$ cat config.mk
export PLATFORM = asap7
export DESIGN_NAME = bit_reverse_stream_flat
export DESIGN_NICKNAME = d
export VERILOG_FILES = /design/src/rtl/bit_reverse_stream_if.sv /design/src/rtl/bit_reverse_stream.sv /design/src/flat_wrapper.sv
export SDC_FILE = /design/constraint.sdc
export NUM_CORES = 1
export LEC_CHECK = 0
export BUFFER_PORTS_ARGS = -buffer_cell BUFx4_ASAP7_75t_R
export CAP_MARGIN = 40
export CORE_MARGIN = 1
export CORE_UTILIZATION = 55
export CORNER = WC
export CTS_CLUSTER_DIAMETER = 50
export CTS_CLUSTER_SIZE = 24
export DETAILED_ROUTE_END_ITERATION = 8
export GPL_TIMING_DRIVEN = 0
export MAX_ROUTING_LAYER = M5
export PLACE_DENSITY = 0.78
export SLEW_MARGIN = 10
export SYNTH_ARGS = -nofsm -noshare
export SYNTH_HDL_FRONTEND = slang
export SYNTH_SLANG_ARGS = --single-unit
$ cat constraint.sdc
# times in ps, capacitances in fF
create_clock -name clk -period 1100 [get_ports clk]
set_clock_uncertainty 10 [all_clocks]
set_input_delay 165 -clock clk [delete_from_list [all_inputs] [get_ports clk]]
set_output_delay 165 -clock clk [all_outputs]
set_load 3 [all_outputs]
$ cat src/rtl/bit_reverse_stream_if.sv
// Valid/ready stream bundle for bit_reverse_stream: producer side, consumer side and occupancy.
// The slave modport is the block's view. The master modport is the view of the environment driving it.
interface bit_reverse_stream_if #(
    parameter int DATA_WIDTH = 16,
    parameter int DEPTH      = 4
);
    localparam int LW = $clog2(DEPTH) + 1;

    logic                  in_valid;
    logic                  in_ready;
    logic [DATA_WIDTH-1:0] in_data;
    logic [1:0]            in_mode;
    logic                  out_valid;
    logic                  out_ready;
    logic [DATA_WIDTH-1:0] out_data;
    logic [LW-1:0]         level;

    modport slave (
        input  in_valid, in_data, in_mode, out_ready,
        output in_ready, out_valid, out_data, level
    );

    modport master (
        output in_valid, in_data, in_mode, out_ready,
        input  in_ready, out_valid, out_data, level
    );
endinterface

$ cat src/rtl/bit_reverse_stream.sv
// Streaming word permuter: pass / full bit reverse / byte swap / per-byte bit reverse,
// with results buffered in a first-word-fall-through FIFO.
module bit_reverse_stream #(
    parameter int DATA_WIDTH = 16,
    parameter int DEPTH      = 4,
    localparam int LW        = $clog2(DEPTH) + 1
) (
    input  logic                   clk,
    input  logic                   rst,
    bit_reverse_stream_if.slave    bus
);
    localparam int PW = $clog2(DEPTH);
    localparam int NB = DATA_WIDTH / 8;

    logic [DATA_WIDTH-1:0] rev_w, swp_w, brv_w, perm_w;

    for (genvar b = 0; b < DATA_WIDTH; b++) begin : g_rev
        assign rev_w[b] = bus.in_data[DATA_WIDTH-1-b];
    end

    for (genvar k = 0; k < NB; k++) begin : g_byte
        assign swp_w[8*k +: 8] = bus.in_data[8*(NB-1-k) +: 8];
        for (genvar j = 0; j < 8; j++) begin : g_bit
            assign brv_w[8*k+j] = bus.in_data[8*k+7-j];
        end
    end

    always_comb begin
        perm_w = bus.in_data;
        case (bus.in_mode)
            2'b01:   perm_w = rev_w;
            2'b10:   perm_w = swp_w;
            2'b11:   perm_w = brv_w;
            default: perm_w = bus.in_data;
        endcase
    end

    logic [DATA_WIDTH-1:0] mem_q [DEPTH];
    logic [PW-1:0]         wr_ptr_q, wr_ptr_d, rd_ptr_q, rd_ptr_d, rd_next_w;
    logic [LW-1:0]         level_q, level_d;
    logic [DATA_WIDTH-1:0] head_q, head_d;
    logic                  in_ready_w, push_w, pop_w;

    assign in_ready_w = (level_q != LW'(DEPTH)) && !rst;
    assign push_w     = bus.in_valid && in_ready_w;
    assign pop_w      = (level_q != '0) && bus.out_ready;
    assign rd_next_w  = rd_ptr_q + PW'(1);

    // head_q mirrors the FIFO head so out_data is registered and holds its last value when empty.
    always_comb begin
        wr_ptr_d = push_w ? wr_ptr_q + PW'(1) : wr_ptr_q;
        rd_ptr_d = pop_w ? rd_next_w : rd_ptr_q;
        level_d  = level_q;
        if (push_w && !pop_w)
            level_d = level_q + LW'(1);
        else if (pop_w && !push_w)
            level_d = level_q - LW'(1);
        head_d = head_q;
        if (level_q == '0) begin
            if (push_w)
                head_d = perm_w;
        end else if (pop_w) begin
            if (level_q > LW'(1))
                head_d = mem_q[rd_next_w];
            else if (push_w)
                head_d = perm_w;
        end
    end

    always_ff @(posedge clk) begin
        if (rst) begin
            wr_ptr_q <= '0;
            rd_ptr_q <= '0;
            level_q  <= '0;
            head_q   <= '0;
        end else begin
            wr_ptr_q <= wr_ptr_d;
            rd_ptr_q <= rd_ptr_d;
            level_q  <= level_d;
            head_q   <= head_d;
        end
    end

    always_ff @(posedge clk) begin
        if (push_w)
            mem_q[wr_ptr_q] <= perm_w;
    end

    assign bus.in_ready  = in_ready_w;
    assign bus.out_valid = (level_q != '0);
    assign bus.out_data  = head_q;
    assign bus.level     = level_q;
endmodule

$ cat src/flat_wrapper.sv
// flat-port wrapper written by rule: the top's interface ports become plain ports
module bit_reverse_stream_flat 
#(
    parameter int DATA_WIDTH = 16,
    parameter int DEPTH      = 4,
    localparam int LW        = $clog2(DEPTH) + 1
)
  (clk, rst, bus_in_valid, bus_in_data, bus_in_mode, bus_out_ready, bus_in_ready, bus_out_valid, bus_out_data, bus_level);
  bit_reverse_stream_if #(.DATA_WIDTH(DATA_WIDTH), .DEPTH(DEPTH)) bus_i ();
  input  logic clk;
  input  logic rst;
  input wire logic [$bits(bus_i.in_valid)-1:0] bus_in_valid;
  input wire logic [$bits(bus_i.in_data)-1:0] bus_in_data;
  input wire logic [$bits(bus_i.in_mode)-1:0] bus_in_mode;
  input wire logic [$bits(bus_i.out_ready)-1:0] bus_out_ready;
  output wire logic [$bits(bus_i.in_ready)-1:0] bus_in_ready;
  output wire logic [$bits(bus_i.out_valid)-1:0] bus_out_valid;
  output wire logic [$bits(bus_i.out_data)-1:0] bus_out_data;
  output wire logic [$bits(bus_i.level)-1:0] bus_level;
  assign bus_i.in_valid = bus_in_valid;
  assign bus_i.in_data = bus_in_data;
  assign bus_i.in_mode = bus_in_mode;
  assign bus_i.out_ready = bus_out_ready;
  assign bus_in_ready = bus_i.in_ready;
  assign bus_out_valid = bus_i.out_valid;
  assign bus_out_data = bus_i.out_data;
  assign bus_level = bus_i.level;
  bit_reverse_stream #(.DATA_WIDTH(DATA_WIDTH), .DEPTH(DEPTH)) u_core (.clk(clk), .rst(rst), .bus(bus_i));
endmodule
Yosys cells after proc, flatten, opt, wreduce, memory -nomap -nowiden
Memories as Yosys holds them, arrays and structs flattened. Index checks and enable logic that the tools add are counted.

RAM bits: 64. Register bits after elaboration: 23. Memories kept: 1. Output and inout port bits: 21.

Add/subtract/negate cells: 4. Magnitude comparators: 1. Equal/unequal tests: 4. Mux-type cells: 9. Reduce and logical (&&, ||, !) cells: 12.

Memory list: u_core.mem_q (depth 4, bits a word 16, read ports 1, clocked after Yosys merged registers in 0, write ports 1, line bit_reverse_stream.sv:38) `logic [DATA_WIDTH-1:0] mem_q [DEPTH];`.

Operators with widths (count): 16-bit 2-to-1 mux (4); 16-bit case mux with 3 select lines (1); 3-bit 2-to-1 mux (2); 1-bit logical AND (5); 2-bit by 1-bit adder with 2-bit output, second input constant (2); 2-bit == test, second input constant (2); 2-bit nonzero test (2); 3-bit by 1-bit adder with 3-bit output, second input constant (1); 3-bit by 1-bit > comparator with 1-bit output, second input constant (1); 1-bit zero test (3); 3-bit zero test (1); 3-bit != test, second input constant (1); 3-bit nonzero test (1); 3-bit by 1-bit subtractor with 3-bit output, second input constant (1); 2-bit by 1-bit == test with 1-bit output, second input constant (1); 1-bit 2-to-1 mux (2).

Longest topological paths before layout
Gate-level depths: netlist (run 1).

Depth after elaboration: 7. Depth in mapped cells: 9.

Worst setup path after synthesis (run 1)
Ideal clock, no wire load.

Kind: in2reg. From: in rst. To: reg u_core.head_q[0] (netlist: u_core.bus.out_data[0]). Data arrival time: 446.2 ps. Required time: 1063.2 ps. Setup time: 26.8 ps. Stages: 9. Path buffers: 4. Setup slack: 616.9 ps. Cells stage by stage: BUFx6f > INVx1 > NAND2x1 > AO32x1 > BUFx6f > BUFx12f > NAND2x1 > OA211x2 > BUFx6f.

Longest elaborated chain between the ends: 7.

RTL lines: from (decl) (line flat_wrapper.sv:11) `input logic rst;`; 1-bit zero test (line bit_reverse_stream.sv:44) `assign in_ready_w = (level_q != LW'(DEPTH)) && !rst;`; 1-bit logical AND (line bit_reverse_stream.sv:44); 1-bit logical AND (line bit_reverse_stream.sv:45) `assign push_w = bus.in_valid && in_ready_w;`; 16-bit 2-to-1 mux (4 in a row); to (signal assigned) (line bit_reverse_stream.sv:75) `head_q <= '0;`; to (signal assigned) (line bit_reverse_stream.sv:80) `head_q <= head_d;`; to (decl) (line bit_reverse_stream.sv:41) `logic [DATA_WIDTH-1:0] head_q, head_d;`.

Several ways; a longest one is shown, not always the timed one. The select of a mux whose other input is x is not followed. A chain may end at the register's enable or synchronous reset.

Final worst setup path (run 1)
From: reg u_core.level_q[2] (netlist: u_core.bus.level[2]). To: out bus_in_ready.

Longest elaborated chain between the ends: 2.

RTL lines: from (decl) (line bit_reverse_stream.sv:40) `logic [LW-1:0] level_q, level_d;`; from (signal assigned) (line bit_reverse_stream.sv:79) `level_q <= level_d;`; 3-bit != test (line bit_reverse_stream.sv:44); 1-bit logical AND (line bit_reverse_stream.sv:44); to (decl) (line flat_wrapper.sv:16) `output wire logic [$bits(bus_i.in_ready)-1:0] bus_in_ready;`.

Every way passes these cells.

==> results of run 1 <==
critical path, stage by stage (launching register included):
cell and delay (ps):
DFFHQNx1 116, INVx2 32, AND3x1 69, NOR2x1 26, BUFx4 47
per-layer routing:
metal	GRT usage (%)	up-vias	routed length, um
M1	-	1871	-
M2	20.61	2486	511
M3	19.39	170	642
M4	1.862	20	71
M5	2.520	0	21
M6	-	0	0
M7	-	-	0
registers in the layout, summed over array words and instances (netlist names):
register             flops
u_core.mem_q            64
u_core.bus.out_data     16
u_core.bus.level         3
u_core.rd_ptr_q          2
u_core.wr_ptr_q          2
worst min-delay path by stage:
| stage | start | to | slack (ps) |
|---|---|---|---|
| 2_1_floorplan | u_core.mem_q[0][15] | u_core.mem_q[0][15] | 84 |
| 3_3_place_gp | u_core.mem_q[0][15] | u_core.mem_q[0][15] | 85 |
| 3_5_place_dp | u_core.mem_q[1][1] | u_core.mem_q[1][1] | 86 |
| 4_1_cts | rst | u_core.bus.level[1] | 66 |
| 5_1_grt | rst | u_core.bus.level[1] | 61 |
| 6_report | rst | u_core.bus.level[1] | 68 |
cells by family (layout without fill, tap and decap cells):
| group | after synthesis | after routing | synth area share (%) |
|---|---|---|---|
| AND/OR/NAND/NOR | 170 | 170 | 22.11 |
| buffers and inverters | 96 | 151 | 11.30 |
| flip-flops | 87 | 87 | 37.10 |
| XOR/XNOR | 3 | 3 | 0.7036 |
| AO/OA/AOI/OAI | 169 | 169 | 28.78 |
Yosys cell counts (2+ instances only):
cell type	instances	area share [%]
OR4x1	4	0.60
BUFx4f	2	0.34
AOI21x1	18	3.1
AO21x1	3	0.38
BUFx12f	2	0.77
OR2x2	16	2.0
INVx2	2	0.17
AO32x1	2	0.34
NAND2x1	98	13
BUFx6f	18	3.8
AO222x2	16	4.1
OR3x1	2	0.26
OAI21x1	17	2.9
BUFx3	10	1.3
XNOR2x2	2	0.47
AND3x1	8	1.0
BUFx2	22	2.3
NOR2x1	19	2.4
DFFHQNx1	87	37
AND2x2	20	2.6
OA21x2	64	9.6
INVx1	40	2.6
OA211x2	48	8.2
per-stage QoR:
stage / power, mW / setup slack (ps) / area [um2]
after floorplan: 0.1627 / 616.9 / 68.38
after global placement: 0.1718 / 552.9 / 74.75
after detailed placement: 0.1726 / 548.3 / 74.75
after CTS: 0.2180 / 536.0 / 76.65
after global routing: 0.2243 / 516.3 / 76.65
final: 0.2175 / 540.7 / 76.65
power by group through the flow:
| stage | combinational [mW] | clock, mW | sequential, mW |
|---|---|---|---|
| after floorplan | 0.0537 | 0 | 0.109 |
| after global placement | 0.0619 | 0 | 0.110 |
| after detailed placement | 0.0626 | 0 | 0.110 |
| after CTS | 0.0628 | 0.0481 | 0.107 |
| after global routing | 0.0658 | 0.0506 | 0.108 |
| final | 0.0626 | 0.0478 | 0.107 |
cell type report:
type	instances	area [um2]	share of cell area (%)
Buffer	54	5.861	7.647
Clock buffer	13	1.648	2.150
Clock inverter	3	0.2479	0.3234
Inverter	42	1.866	2.435
Multi-Input combinational cell	342	35.28	46.03
Sequential cell	87	25.37	33.10
Tap cell	82	2.391	3.120
Timing Repair Buffer	39	3.980	5.193
placed cells by master, fill, tap and decap left out:
cell      instances
NAND2x1          98
DFFHQNx1         87
OA21x2           64
OA211x2          48
BUFx4            48
INVx1            40
BUFx2            22
AND2x2           20
NOR2x1           19
BUFx6f           18
AOI21x1          18
OAI21x1          17
OR2x2            16
AO222x2          16
BUFx3            10
AND3x1            8
OR4x1             4
BUFx4f            3
AO21x1            3
BUFx10            3
INVx2             2
AO32x1            2
BUFx12f           2
OR3x1             2
XNOR2x2           2
INVx3             2
AND2x4            1
NAND2x2           1
XOR2x2            1
NOR3x1            1
AOI211x1          1
INVx5             1
==> flow_summary.json, run 1 <==
{
  "htreeDepth": 3,
  "rsz0062_at_grt": "no",
  "area_growth_pct": 12.09,
  "internal-power_uw": 156.7,
  "instances_no_fill": 662,
  "ir_drop_mv": 1.708,
  "grt_pass1_vias": 4354,
  "drt-initial-drc-count": 104,
  "place_inst": 646,
  "place.gp.congestion": 0.5986,
  "nets": 597,
  "netlist_area_um2": 68.38,
  "worst-r2r-cell-count": 6,
  "via_count": 4547,
  "drt_wl_total_um": 1246,
  "min_delay_path_depth": 2,
  "fin_util_pct": 62.24,
  "grt_usage_pct": 11.96,
  "io_buffers": 39,
  "coreArea_um2": 123.1,
  "max_freq_ghz": 1.788,
  "rrSetupSlack_ps": 656,
  "clock_latency_ps": 95,
  "cap_violations": 0,
  "ctsResizeCount": 0,
  "remaining_drc_errors": 0,
  "switchingPower_uw": 59.76,
  "r2r-start": "u_core.bus.level[2]",
  "p_seq_share_pct": 49.2,
  "wire_per_inst_um": 1.882,
  "min_path_type": "input pin to flip-flop",
  "ys_ff_latch": 87,
  "synth-seq-area-share_pct": 37.10,
  "r2r-end": "u_core.mem_q[0][4]",
  "setup_tns_ps": 0,
  "grt_overflow": 0,
  "initial_utilization_pct": 55.53,
  "finalCriticalPeriod_ps": 559.3,
  "final.fill_count": 676,
  "ant_nets": 0,
  "cp-end-kind": "primary output",
  "relSlewSlack_pct": 66.79,
  "p_clk_share_pct": 22.0,
  "swShare_pct": 27.48,
  "hold_violations": 0,
  "synth_nets": 547,
  "clk_path_buf_depth": 2,
  "rows": 41,
  "crit_path_start": "u_core.bus.level[2]",
  "clk_pin_slew_ps": 38,
  "crit_end": "bus_in_ready",
  "syn_inst": 525,
  "yosys_warnings": 1,
  "hpwl_um": 973.9,
  "diodes": 0,
  "async_flop_share_pct": 0,
  "status": "finished, final reports clean",
  "cts_num_sinks": 87,
  "grt_first_pass_wirelength_um": 2089,
  "cts_buffers": 9,
  "worst-path-max-fanout": 6,
  "fin_crit_sh_pct": 50.84,
  "drive_gt1_share_pct": 48.28,
  "crit_path_start_kind": "flip-flop",
  "finalSetupViolCount": 0,
  "slew_violations": 0,
  "via_per_inst": 6.869,
  "tritoncts": "done",
  "grt_max_degree": 15,
  "synthFlopType": "DFFHQNx1",
  "die_area_um2": 172.9,
  "root_buffer": "BUFx4",
  "cp.required_ps": 925,
  "die_x_um": 13.15,
  "holdWs_ps": 68.08,
  "cts-hold-fix-buffers": 0,
  "synth_cell_types": 28,
  "power_frac_comb_pct": 28.8,
  "leakagePower_nw": 994.2,
  "path_class": "flip-flop to primary output",
  "crit_arrival_ps": 384,
  "worstMarginPinSlew_ps": 106.3,
  "io-pin-count": 43,
  "cts_setup_buffers": 0,
  "syn_avg_cell_area_um2": 0.1302,
  "die_y_um": 13.15,
  "first_pass_iters": 3,
  "p_per_area_nw_per_um2": 2838
}
Power figures use the tool's default switching activity.
==> inputs of run 2 (changes only) <==
==> constraint.sdc (replaced) <==
# times in ps, capacitances in fF
create_clock -name clk -period 540 [get_ports clk]
set_clock_uncertainty 10 [all_clocks]
set_input_delay 81 -clock clk [delete_from_list [all_inputs] [get_ports clk]]
set_output_delay 81 -clock clk [all_outputs]
set_load 3 [all_outputs]
==> flow_summary.json, run 2 (synthesized netlist as in run 1, its figures left out) <==
{
  "status": "finished, final reports clean",
  "place.gp.congestion": 0.5986,
  "grt_overflow": 0,
  "r2r-end": "u_core.mem_q[0][7]",
  "slew_violations": 0,
  "p_seq_share_pct": 49.3,
  "ant_nets": 0,
  "ir_drop_mv": 3.476,
  "min_from": "rst",
  "layout_setup_ws_ps": 64.28,
  "grt_max_degree": 15,
  "via_per_inst": 6.866,
  "initial_utilization_pct": 55.53,
  "coreArea_um2": 123.1,
  "ctsResizeCount": 0,
  "p_clk_share_pct": 22.0,
  "cts_buffers": 9,
  "cap_violations": 0,
  "drt_wl_total_um": 1246,
  "crit_arrival_ps": 385,
  "cp-end-kind": "primary output",
  "largest_reg_flops": 64,
  "grt_first_pass_wirelength_um": 2091,
  "max_freq_ghz": 2.102,
  "holdWs_ps": 9.765,
  "cp.required_ps": 449,
  "cts_setup_buffers": 0,
  "layout_common_cells": "NAND2x1, DFFHQNx1, OA21x2",
  "cts_num_sinks": 87,
  "crit_path_start_kind": "flip-flop",
  "ff_latch_area_um2": 25.37,
  "die_y_um": 13.15,
  "htreeDepth": 3,
  "root_buffer": "BUFx4",
  "worst-r2r-cell-count": 6,
  "worstMarginPinSlew_ps": 105.7,
  "swShare_pct": 27.57,
  "min_path_type": "input pin to flip-flop",
  "remaining_drc_errors": 0,
  "min_delay_path_depth": 3,
  "instances_no_fill": 663,
  "relSlewSlack_pct": 66.98,
  "die_x_um": 13.15,
  "first_pass_iters": 3,
  "drt-initial-drc-count": 104,
  "wire_per_inst_um": 1.879,
  "final_common_cell": "NAND2x1",
  "top_register": "u_core.mem_q",
  "r2r-start": "u_core.bus.level[2]",
  "setup_tns_ps": 0,
  "nets": 598,
  "hold_violations": 0,
  "fin_util_pct": 62.30,
  "clk_path_buf_depth": 2,
  "die_area_um2": 172.9,
  "tritoncts": "done",
  "internal-power_uw": 319.4,
  "cts-hold-fix-buffers": 1,
  "worst-path-max-fanout": 6,
  "finalCriticalPeriod_ps": 475.7,
  "place_inst": 646,
  "grt_pass1_vias": 4365,
  "drive_gt1_share_pct": 48.36,
  "leakagePower_nw": 995.2,
  "area_growth_pct": 12.20,
  "finalSetupViolCount": 0,
  "diodes": 0,
  "path_class": "flip-flop to primary output",
  "pre_cts_slack_ps": 72.30,
  "clock_latency_ps": 95,
  "clk_pin_slew_ps": 38,
  "multiInputGateArea_um2": 35.28,
  "io-pin-count": 43,
  "rows": 41,
  "switchingPower_uw": 122.0,
  "p_per_area_nw_per_um2": 5765,
  "grt_usage_pct": 11.96,
  "final.fill_count": 677,
  "rrSetupSlack_ps": 96,
  "rsz0062_at_grt": "no",
  "whs_endpoint": "u_core.bus.level[1]",
  "fin_crit_sh_pct": 88.10,
  "hpwl_um": 973.9,
  "via_count": 4552,
  "power_frac_comb_pct": 28.7,
  "io_buffers": 39
}
-- run 2: cell count changes in the layout (fill, tap and decap cells not counted), sizes merged --
cell	delta
BUF	+1
-- run 2: layout make-up --
cell class | instances | share of cell area (%)
multi-input combinational | 342 | 45.99
sequential | 87 | 33.07
buffer | 54 | 7.640
timing repair buffer | 40 | 5.283
tap | 82 | 3.117
inverter | 42 | 2.433
clock buffer | 13 | 2.147
clock inverter | 3 | 0.3231
-- run 2: power groups by stage --
stage	logic, mW	clock network (mW)	registers [mW]
after global routing	0.133	0.103	0.219
after floorplan	0.109	0	0.222
after CTS	0.127	0.0979	0.218
after detailed placement	0.127	0	0.224
final	0.127	0.0975	0.218
after global placement	0.125	0	0.224
-- run 2: worst max-delay path by stage --
stage,startpoint,to,depth (start not counted)
floorplan,u_core.bus.level[2],u_core.mem_q[3][10],7
global placement,bus_in_mode[0],u_core.bus.out_data[4],8
detailed placement,bus_in_mode[0],u_core.bus.out_data[4],8
CTS,u_core.bus.level[2],bus_in_ready,4
global route,u_core.bus.level[2],bus_in_ready,4
finish,u_core.bus.level[2],bus_in_ready,4
-- run 2: worst max-delay path, cell delays in order (launching register included) --
cell	delay, ps
DFFHQNx1	117
INVx2	32
AND3x1	69
NOR2x1	26
BUFx4	47
-- run 2: routing by layer --
| metal | vias to the layer above | wire (um) | track usage [%] |
|---|---|---|---|
| M3 | 170 | 637 | 19.32 |
| M6 | 0 | 0 | - |
| M4 | 22 | 69 | 1.862 |
| M7 | - | 0 | - |
| M1 | 1873 | - | - |
| M2 | 2487 | 517 | 20.68 |
| M5 | 0 | 21 | 2.544 |
-- run 2: through the flow --
| stage | total power [mW] | instance area (um2) |
|---|---|---|
| 6_report | 0.4423 | 76.72 |
| 5_1_grt | 0.4560 | 76.72 |
| 4_1_cts | 0.4432 | 76.72 |
| 3_5_place_dp | 0.3507 | 74.75 |
| 3_3_place_gp | 0.3489 | 74.75 |
| 2_1_floorplan | 0.3305 | 68.38 |
==> inputs of run 3 (changes only) <==
--- a/config.mk
+++ b/config.mk
@@ -8,14 +8,14 @@
 export BUFFER_PORTS_ARGS = -buffer_cell BUFx4_ASAP7_75t_R
 export CAP_MARGIN = 40
 export CORE_MARGIN = 1
-export CORE_UTILIZATION = 55
+export CORE_UTILIZATION = 54
 export CORNER = WC
 export CTS_CLUSTER_DIAMETER = 50
 export CTS_CLUSTER_SIZE = 24
 export DETAILED_ROUTE_END_ITERATION = 8
 export GPL_TIMING_DRIVEN = 0
 export MAX_ROUTING_LAYER = M5
-export PLACE_DENSITY = 0.78
+export PLACE_DENSITY = 0.8
 export SLEW_MARGIN = 10
 export SYNTH_ARGS = -nofsm -noshare
 export SYNTH_HDL_FRONTEND = slang
==> constraint.sdc (replaced) <==
# times in ps, capacitances in fF
create_clock -name clk -period 410 [get_ports clk]
set_clock_uncertainty 10 [all_clocks]
set_input_delay 61.5 -clock clk [delete_from_list [all_inputs] [get_ports clk]]
set_output_delay 61.5 -clock clk [all_outputs]
set_load 3 [all_outputs]
==> flow_summary.json, run 3 (synthesized netlist as in run 1, its figures left out) <==
{
  "power_frac_comb_pct": 30.4,
  "rsz0062_at_grt": "yes",
  "hold_violations": 0,
  "worstMarginPinSlew_ps": 92.12,
  "grt_pass1_vias": 4338,
  "first_pass_iters": 4,
  "max_freq_ghz": 2.466,
  "holdWs_ps": 15.27,
  "instances_no_fill": 678,
  "clk_pin_slew_ps": 37,
  "cp-end-kind": "flip-flop",
  "crit_arrival_ps": 468,
  "fin_crit_sh_pct": 98.91,
  "die_x_um": 13.25,
  "drt_wl_total_um": 1304,
  "place_area_um2": 74.85,
  "final_common_cell": "NAND2x1",
  "grt_max_degree": 14,
  "drt-initial-drc-count": 91,
  "cp.required_ps": 472,
  "wire_per_inst_um": 1.923,
  "p_per_area_nw_per_um2": 7166,
  "remaining_drc_errors": 0,
  "path_class": "flip-flop to flip-flop",
  "slew_violations": 0,
  "pre_cts_slack_ps": -38.43,
  "place.gp.congestion": 0.6058,
  "area_growth_pct": 15.27,
  "root_buffer": "BUFx4",
  "max_stage_delay_ps": 109,
  "crit_cells": 6,
  "crit_chain": "INVx2 > AND3x4 > OR4x1 > BUFx4f > NAND2x1 > OA21x2",
  "die_area_um2": 175.6,
  "clock_latency_ps": 94,
  "swShare_pct": 28.16,
  "m4_length_um": 91,
  "status": "finished, final reports clean",
  "grt_usage_pct": 11.94,
  "via_per_inst": 6.954,
  "ant_nets": 0,
  "top_register": "u_core.mem_q",
  "largest_reg_flops": 64,
  "worst-path-max-fanout": 10,
  "p_clk_share_pct": 18.8,
  "nets": 614,
  "cap_violations": 0,
  "setup_tns_ps": 0,
  "cpMaxStageDelayCell": "DFFHQNx1",
  "coreArea_um2": 123.7,
  "finalSetupViolCount": 0,
  "min_path_type": "input pin to flip-flop",
  "cts_buffers": 9,
  "htreeDepth": 3,
  "finalCriticalPeriod_ps": 405.5,
  "multiInputGateArea_um2": 35.59,
  "fin_util_pct": 63.70,
  "ff_latch_area_um2": 25.37,
  "switchingPower_uw": 159.1,
  "grt_first_pass_wirelength_um": 2103,
  "layout_setup_ws_ps": 4.473,
  "drive_gt1_share_pct": 50.17,
  "cp.buffers_inverters": 2,
  "design_area_um2": 78.82,
  "die_y_um": 13.25,
  "wl_m3_um": 686,
  "min_delay_path_depth": 3,
  "grt_overflow": 0,
  "leakagePower_nw": 1059,
  "wl_m2_um": 501,
  "clk_path_buf_depth": 2,
  "rows": 41,
  "ir_drop_mv": 4.381,
  "cp_top_family": "simple AND/OR/NAND/NOR gates",
  "worst-r2r-cell-count": 6,
  "internal-power_uw": 404.7,
  "tritoncts": "done",
  "hpwl_um": 979.5,
  "place_inst": 646,
  "final.fill_count": 606,
  "p_seq_share_pct": 50.8,
  "relSlewSlack_pct": 71.21,
  "io_buffers": 39,
  "io-pin-count": 43,
  "crit_path_start_kind": "flip-flop",
  "initial_utilization_pct": 55.26,
  "total_power_uw": 564.8,
  "cts_num_sinks": 87,
  "diodes": 0,
  "via_count": 4715,
  "layout_common_cells": "NAND2x1, DFFHQNx1, OA21x2"
}
## run 3: timing repair
item | CTS | global route
pin swaps | 2 | 7
cloned | 0 | 0
hold buffers | 2 | 0
resized for setup | 12 | 17
setup buffers | 7 | 8
setup endpoints to repair | 72 | 70
endpoints found under the hold margin | 3 | 0
## run 3: layer usage
| layer | GRT usage (%) | vias up | share of wire (%) |
|---|---|---|---|
| M3 | 19.64 | 230 | 53 |
| M4 | 1.529 | 22 | 7.0 |
| M1 | - | 1904 | - |
| M6 | - | 0 | 0 |
| M5 | 2.517 | 0 | 1.9 |
| M2 | 20.65 | 2559 | 38 |
| M7 | - | - | 0 |
## run 3: cell type report
class | instances | area share (%)
multi-input combinational | 342 | 45.15
sequential | 87 | 32.19
tap | 82 | 3.034
timing repair buffer | 56 | 6.789
inverter | 42 | 2.368
clock inverter | 3 | 0.2775
clock buffer | 12 | 1.554
buffer | 54 | 8.639
## run 3: final timing paths
check / from / slack (ps) / endpoint
max: u_core.bus.level[2] / 4 / u_core.mem_q[0][7]
min: bus_out_ready / 15 / u_core.rd_ptr_q[0]
max reg2reg: u_core.bus.level[2] / 4 / u_core.mem_q[0][7]
min reg2reg: u_core.mem_q[1][14] / 87 / u_core.mem_q[1][14]
## run 3: power by group through the flow
stage | combinational, mW | sequential, mW | clock [mW]
after floorplan | 0.143 | 0.292 | 0
after global placement | 0.165 | 0.294 | 0
after detailed placement | 0.167 | 0.295 | 0
after CTS | 0.170 | 0.287 | 0.107
after global routing | 0.180 | 0.289 | 0.112
final | 0.172 | 0.287 | 0.106
## run 3: worst reg2reg max path: stages, from the launching register on
cell and delay (ps):
DFFHQNx1 109, INVx2 24, AND3x4 46, OR4x1 81, BUFx4f 57, NAND2x1 26
OA21x2 34
